### config.mk
export PLATFORM = ihp-sg13g2
export DESIGN_NAME = mux_scan_ctrl
export DESIGN_NICKNAME = d
export VERILOG_FILES = /design/src/rtl/mux_scan_pkg.sv /design/src/rtl/next_chan_find.sv /design/src/rtl/mux_scan_ctrl.sv
export SDC_FILE = /design/constraint.sdc
export NUM_CORES = 1
export LEC_CHECK = 0
export ABC_AREA = 1
export BUFFER_PORTS_ARGS = -buffer_cell sg13g2_buf_2
export CAP_MARGIN = 20
export CELL_PAD_IN_SITES_DETAIL_PLACEMENT = 1
export CELL_PAD_IN_SITES_GLOBAL_PLACEMENT = 1
export CORE_MARGIN = 30
export CORE_UTILIZATION = 47
export CTS_CLUSTER_DIAMETER = 120
export DETAILED_ROUTE_END_ITERATION = 6
export HOLD_SLACK_MARGIN = 0.15
export PLACE_DENSITY = 0.95
export RECOVER_POWER = 100
export SLEW_MARGIN = 0
export SYNTH_ARGS = -nofsm -noshare
export SYNTH_HDL_FRONTEND = slang
export SYNTH_SLANG_ARGS = --single-unit
### constraint.sdc
create_clock -name clk -period 2.6 [get_ports clk]
set_input_delay 0.26 -clock clk [delete_from_list [all_inputs] [get_ports clk]]
set_output_delay 0.26 -clock clk [all_outputs]
set_load 0.01 [all_outputs]
### src/rtl/mux_scan_pkg.sv
// Shared definitions for the mux select sequencer: state encoding, limits and
// the channel-to-select mapping imposed by the downstream mux gate equations.
package mux_scan_pkg;

    typedef enum logic [1:0] {
        IDLE    = 2'd0,
        SETTLE  = 2'd1,
        PRESENT = 2'd2
    } state_t;

    localparam int DWELL_MAX = 15;

    // Returns {sel1, sel0}; the mux wires sel1 to the low channel bit.
    function automatic logic [1:0] chan_sel(input logic [1:0] chan);
        return {chan[0], chan[1]};
    endfunction

endpackage

### src/rtl/next_chan_find.sv
// Finds the next enabled channel strictly above chan, or the lowest enabled
// channel when from_start is set (the "chan = -1" case).
module next_chan_find (
    input  logic [3:0] mask,
    input  logic [1:0] chan,
    input  logic       from_start,
    output logic [1:0] next_chan,
    output logic       found
);

    always_comb begin
        next_chan = 2'd0;
        found     = 1'b0;
        for (int i = 0; i < 4; i++) begin
            if (!found && mask[i] && (from_start || 2'(i) > chan)) begin
                next_chan = 2'(i);
                found     = 1'b1;
            end
        end
    end

endmodule

### src/rtl/mux_scan_ctrl.sv
// Steps the 4-to-1 mux select through the enabled channels, dwells DWELL cycles
// on each, samples f, and presents the collected bits as one frame.
module mux_scan_ctrl
    import mux_scan_pkg::*;
#(
    parameter int DWELL = 2
) (
    input  logic       clk,
    input  logic       rst_n,
    input  logic       start,
    input  logic [3:0] en_mask,
    input  logic       f,
    output logic       sel1,
    output logic       sel0,
    output logic       busy,
    output logic [3:0] frame,
    output logic       frame_valid,
    input  logic       frame_ready
);

    localparam logic [3:0] DWELL_LOAD = 4'(DWELL - 1);

    state_t     state, state_nxt;
    logic [3:0] mask;
    logic [3:0] shadow;
    logic [3:0] merged;
    logic [1:0] chan;
    logic [3:0] cnt;
    logic [1:0] nxt_chan, first_chan;
    logic       nxt_found, first_found;
    logic       accept_start, sample, last_sample;

    next_chan_find u_next (
        .mask       (mask),
        .chan       (chan),
        .from_start (1'b0),
        .next_chan  (nxt_chan),
        .found      (nxt_found)
    );

    next_chan_find u_first (
        .mask       (en_mask),
        .chan       (2'd0),
        .from_start (1'b1),
        .next_chan  (first_chan),
        .found      (first_found)
    );

    // Handshake: frame transfers on a cycle where frame_valid & frame_ready.
    // A start on that same cycle chains straight into the next scan.
    always_comb begin
        accept_start = start && first_found &&
                       (state == IDLE || (state == PRESENT && frame_ready));
        sample       = (state == SETTLE) && (cnt == 4'd0);
        last_sample  = sample && !nxt_found;
        merged       = shadow;
        merged[chan] = f;
        busy         = (state == SETTLE);
        frame_valid  = (state == PRESENT);
    end

    always_comb begin
        state_nxt = state;
        case (state)
            IDLE:    if (accept_start) state_nxt = SETTLE;
            SETTLE:  if (last_sample) state_nxt = PRESENT;
            PRESENT: if (frame_ready) state_nxt = accept_start ? SETTLE : IDLE;
            default: state_nxt = IDLE;
        endcase
    end

    always_ff @(posedge clk or negedge rst_n) begin
        if (!rst_n) state <= IDLE;
        else        state <= state_nxt;
    end

    always_ff @(posedge clk or negedge rst_n) begin
        if (!rst_n) begin
            sel1   <= 1'b0;
            sel0   <= 1'b0;
            frame  <= 4'd0;
            mask   <= 4'd0;
            shadow <= 4'd0;
            chan   <= 2'd0;
            cnt    <= 4'd0;
        end else if (accept_start) begin
            mask         <= en_mask;
            shadow       <= 4'd0;
            chan         <= first_chan;
            {sel1, sel0} <= chan_sel(first_chan);
            cnt          <= DWELL_LOAD;
        end else if (state == SETTLE) begin
            if (!sample) begin
                cnt <= cnt - 4'd1;
            end else begin
                shadow[chan] <= f;
                if (nxt_found) begin
                    chan         <= nxt_chan;
                    {sel1, sel0} <= chan_sel(nxt_chan);
                    cnt          <= DWELL_LOAD;
                end else begin
                    frame        <= merged;
                    {sel1, sel0} <= 2'b00;
                end
            end
        end
    end

endmodule
; ---- After elaboration in Yosys (flattened, before gate mapping)
; Index checks and enable logic that the tools add are counted.
[totals]
latch_bits = 0
output_inout_bits = 8
regBits = 22
rom_bits = 0
inputBits = 9
mem_bits_rw = 0
mem_count = 0
[op_classes]
n_mux = 40
eq_ne = 6
n_reduce_logical = 31
n_mul = 0
n_lt_le_gt_ge = 5
addsub = 1
n_shift = 0
div = 0
bitwise_logic = 2
[op_table]
columns = cell, count
row1 = $mux W4, 7
row2 = $mux W2, 11
row3 = $mux W1, 19
row4 = $logic_and A1 B1 Y1, 14
row5 = $logic_not A1 Y1, 6
row6 = $pmux W2 S3, 1
row7 = $reduce_and A3 Y1, 2
row8 = $reduce_bool A2 Y1, 3
row9 = $bwmux W4, 1
row10 = $gt A2 B2 Y1 const A, 2
row11 = $logic_not A4 Y1, 1
row12 = $ne A2 B1 Y1 const B, 2
row13 = $reduce_and A2 Y1, 2
row14 = $reduce_and A4 Y1, 1
row15 = $sub A4 B1 Y4 const B, 1
row16 = $lt A2 B3 Y1 const B, 1
row17 = $ne A3 B3 Y1 const B, 1
row18 = $demux W1 S2, 1
row19 = $eq A2 B1 Y1 const B, 1
row20 = $eq A2 B2 Y1 const B, 1
row21 = $ge A2 B1 Y1 const B, 1
row22 = $gt A1 B2 Y1 const A, 1
row23 = $logic_not A2 Y1, 1
row24 = $ne A2 B2 Y1 const B, 1
row25 = 2 further kinds, 3

; ---- Longest topological paths before layout
[logic_depth]
ltp_word = 15
ltp_mapped = 8

; ---- By module
; From an unflattened synthesis, not the netlist that was laid out.
[unflattened]
cells_unflattened = 174
hier_area_um2 = 2373.2
[modules_own_cells]
columns = mod, cells_per_inst, instances, area_each_um2
row1 = mux_scan_ctrl, 124, 1, 1912.4
row2 = next_chan_find, 25, 2, 230.4

; ---- Worst setup path after synthesis
; Ideal clock, no wire load.
[synth_timing]
kind = flip-flop to flip-flop
from = reg state[0]
to = reg cnt[1]
arrival_ns = 0.849
setup_slack_ns = 1.633
path_stages_with_launch = 9
cell_sequence = dfrbpq_1 > inv_4 > nor2_2 > nand2_2 > nor2_2 > nand2_2 > nand2_2 > nand3_1 > nand2_1
[synth_rtl]
columns = element, line
row1 = "start, declared", mux_scan_ctrl.sv:23  ; state_t state, state_nxt;
row2 = "start signal, assigned", mux_scan_ctrl.sv:74  ; else state <= state_nxt;
row3 = $eq A2 B1 Y1 *, -
row4 = via busy, mux_scan_ctrl.sv:15  ; output logic busy,
row5 = $logic_and A1 B1 Y1, mux_scan_ctrl.sv:54  ; sample = (state == SETTLE) && (cnt == 4'd0);
row6 = $mux W4, mux_scan_ctrl.sv:93  ; if (!sample) begin
row7 = $mux W4, mux_scan_ctrl.sv:92  ; end else if (state == SETTLE) begin
row8 = $mux W4, mux_scan_ctrl.sv:86  ; end else if (accept_start) begin
row9 = "end signal, assigned", mux_scan_ctrl.sv:94  ; cnt <= cnt - 4'd1;
row10 = "end, declared", mux_scan_ctrl.sv:28  ; logic [3:0] cnt;
; Mark *: on every way through the listed nets, which the timed path passes. The rest lies on a longest branch. The select of a mux whose other input is x is not followed.
; A chain may end at the register's enable or synchronous reset.

; ---- Worst setup path in the final report
[layout_timing]
from = reg state[0]
to = reg cnt[1]
[layout_between]
elab_chain_len = 6
[layout_rtl]
columns = element, line
row1 = $eq A2 B2 Y1, mux_scan_ctrl.sv:53  ; (state == IDLE || (state == PRESENT && frame_ready));
row2 = $logic_and A1 B1 Y1, mux_scan_ctrl.sv:53
row3 = $logic_or A1 B1 Y1, mux_scan_ctrl.sv:53
row4 = $logic_and A1 B1 Y1, mux_scan_ctrl.sv:52  ; accept_start = start && first_found &&
row5 = $ne A3 B3 Y1 (no source line) or $reduce_bool A2 Y1 (tied branches), -
row6 = $reduce_and A2 Y1 (no source line), -
; Several ways; a longest one is shown, not always the timed one. The select of a mux whose other input is x is not followed.

==> metrics.md <==
| Metric | Value |
|---|---|
| Outcome | `finished clean` |
| Antenna violations before repair | `0` |
| Reg clk slew, reported paths | `around 0.07 ns` |
| Global-route wire length before repair | `just over 6000 um` |
| Total wire length | `3880 um` |
| Library cells used by synthesis | `17` |
| Yosys reg bits | `21` |
| Slew Viols, Final | `0` |
| Cts repair resizes | `0` |
| Gpl congestion | `0.478` |
| Critical path peak fanout | `7` |
| Pre-antenna DRT Iters | `4` |
| Total setup buffers inserted after CTS | `0` |
| Crit path kind | `reg2reg` |
| Routed len/inst | `about 26 um` |
| Critical Path AT | `around 1.7 ns` |
| CP cell instances | `inv_4 -> nor2_1 -> nand2_2 -> nor2_1 -> nand2_1 -> nand2_1 -> nand3_1 -> nand2_1` |
| Worst hold stages | `4` |
| Critical Path End Type | `flip-flop` |
| Top cells by area, synth | `dfrbpq_1 (55%), nand2_1 (13%), nand3_1 (7.2%)` |
| Final Net Count | `155` |
| Vias | `between 800 and 900` |
| Total negative slack | `0 ns` |
| Starting DRT DRC Count | `64` |
| Top cell by count, worst path | `nand2_1` |
| Vias/cell | `5.91` |
| Tmin final | `1.63 ns` |
| Die width | `~120 um` |
| Mean Syn Cell Area | `15.6 sq um` |
| Dpl hpwl | `3080 um` |
| Critical Path RT | `2.69 ns` |
| Die area | `0.0152 sq mm` |
| Total track usage | `under 10%` |
| Critical path depth | `8` |
| Count leader, synth | `nand2_1` |
| Critical path's top delay family | `simple AND/OR/NAND/NOR gates` |
| Top-area cell type share of the netlist area | `54.5%` |
| CTS Hold Buffers Added | `0` |
| Post-Syn Area | `0.00189 sq mm` |
| Longest Clk Path Bufs | `2` |
| Maxcap violations | `0` |
| CP max stage cell | `nand2_1` |
| CTS buffer count | `5` |
| Ratio of final minimum period to clock period | `62.8%` |
| Leak pwr | `about 100 nW` |
| Max-fanout violation count | `0` |
| Pwr Total | `around 0.0012 W` |
| Initial cell density of the core | `around half` |
| CTS root buf | `buf_2` |
| Final setup violation count | `0` |
| Worst-skew pair later-pin latency | `0.21 ns` |
| Tap Cells | `0` |
| Core Footprint | `0.00380 sq mm` |
| Worst slew pin tran | `0.326 ns` |
| RSZ-0062 raised after global routing | `no` |
| Max-slew headroom | `87.0%` |
| Total grt overflow | `0` |
| Fin worst setup slack | `0.967 ns` |
| Post-synthesis sequential area ratio | `54.5%` |
| PD cells | `575 mW/mm^2` |
| Rows | `16` |
| Share of layout cells above drive strength 1 | `10.2%` |
| Syn Nets | `130` |
| CP max stage delay | `0.36 ns` |
| Largest net degree at the start of global routing | `9` |
| Final Hold Vio Count | `0` |
| Placed cells | `~140` |
| Non-Filler Instances | `147` |
| Buf/Inv on CP | `1` |
| Sink Count | `21` |
| Syn-to-layout area delta | `9.71%` |
| CTS tree | `built` |
| Fin util | `54.4%` |
| Worst IR Drop VDD | `0.00553 V` |
| Final clock skew | `between 0.01 and 0.015 ns` |
| Critical Path Source Type | `flip-flop` |
| Post-route ant nets | `0` |
| Commonest register cell after synthesis | `dfrbpq_1` |
| Cell count after synthesis | `121` |
| Min-Delay Path Class | `in2reg` |
| # DRC | `0` |
| Ports | `17` |
| Pre-CTS WS | `~1.3 ns` |
| Post-synth top cells | `nand2_1 (35), dfrbpq_1 (21), nand3_1 (15)` |
| Synth warnings | `1` |
| Worst reg2reg path depth | `8` |
| Chip height | `123 um` |
| Inserted Diodes | `0` |
| Vias in the first global route | `929` |
| I/O Buffers | `16` |
| H-tree depth | `2` |
| Area leader, netlist | `dfrbpq_1` |
| Fmax | `612 MHz` |
[layout make-up]
class	count	area (sq um)
Multi-Input combinational cell	84	740
Sequential cell	21	1030
Clock inverter	3	16.3
Timing Repair Buffer	19	152
Fill cell	264	1730
Clock buffer	5	45.4
Inverter	15	87.1
[routing by layer]
| metal | wire, um | GRT usage, % | vias up | part of all wire [%] |
|---|---|---|---|---|
| Metal5 | 0 | 0 | - | 0 |
| Metal3 | 1460 | 5.43 | 21 | 38 |
| Metal4 | 123 | 0.237 | 0 | 3.2 |
| Metal1 | - | - | 452 | - |
| Metal2 | 2300 | 9.43 | 396 | 59 |
[path summary, 6_finish.rpt]
kind	startpoint	to	slack, ns
max	state[0]	cnt[1]	0.97
min	frame_ready	state[1]	0.25
max reg2reg	state[0]	cnt[1]	0.97
min reg2reg	cnt[3]	cnt[3]	0.30
max in group asynchronous	rst_n	chan[0]	1.65
min in group asynchronous	rst_n	cnt[3]	0.38
[cell usage in the layout (no fill, tap or decap), drive strengths merged]
cell,count
a21oi,2
buf,24
dfrbpq,21
inv,18
mux2,5
nand2,38
nand2b,2
nand3,15
nor2,7
nor2b,2
o21ai,11
xnor2,2
[metrics by stage]
stage	instance area (sq um)	hold WS, ns
floorplan	1890	0.259
global placement	2040	0.275
detailed placement	2040	0.286
CTS	2110	0.247
global route	2070	0.236
finish	2070	0.250
[logic make-up after synthesis]
logic type                synth area share (%)
and+or+nand+nor                           27.4
muxes                                     4.81
buffers and inverters                     5.19
DFF                                       54.5
AOI/OAI and AO/OA                         6.54
xor gates and xnor gates                  1.54
[tightest hold or removal path: cells and delay by family]
kind | cells | cell delay [ns]
buffers and inverters | 2 | 0.09
AND/OR/NAND/NOR | 2 | 0.08
[power breakdown]
| part | internal, W | switching (W) |
|---|---|---|
| clock | 0.0000420 | 0.0000751 |
| combinational | 0.000152 | 0.000237 |
| sequential | 0.000629 | 0.0000541 |
| total | 0.000823 | 0.000366 |
[registers in the layout, indices dropped and copies added (netlist names)]
name    flops
cnt         4
sel1        1
frame       4
state       2
shadow      4
mask        3
chan        2
sel0        1
No activity file was read; power rests on OpenSTA's default activity.
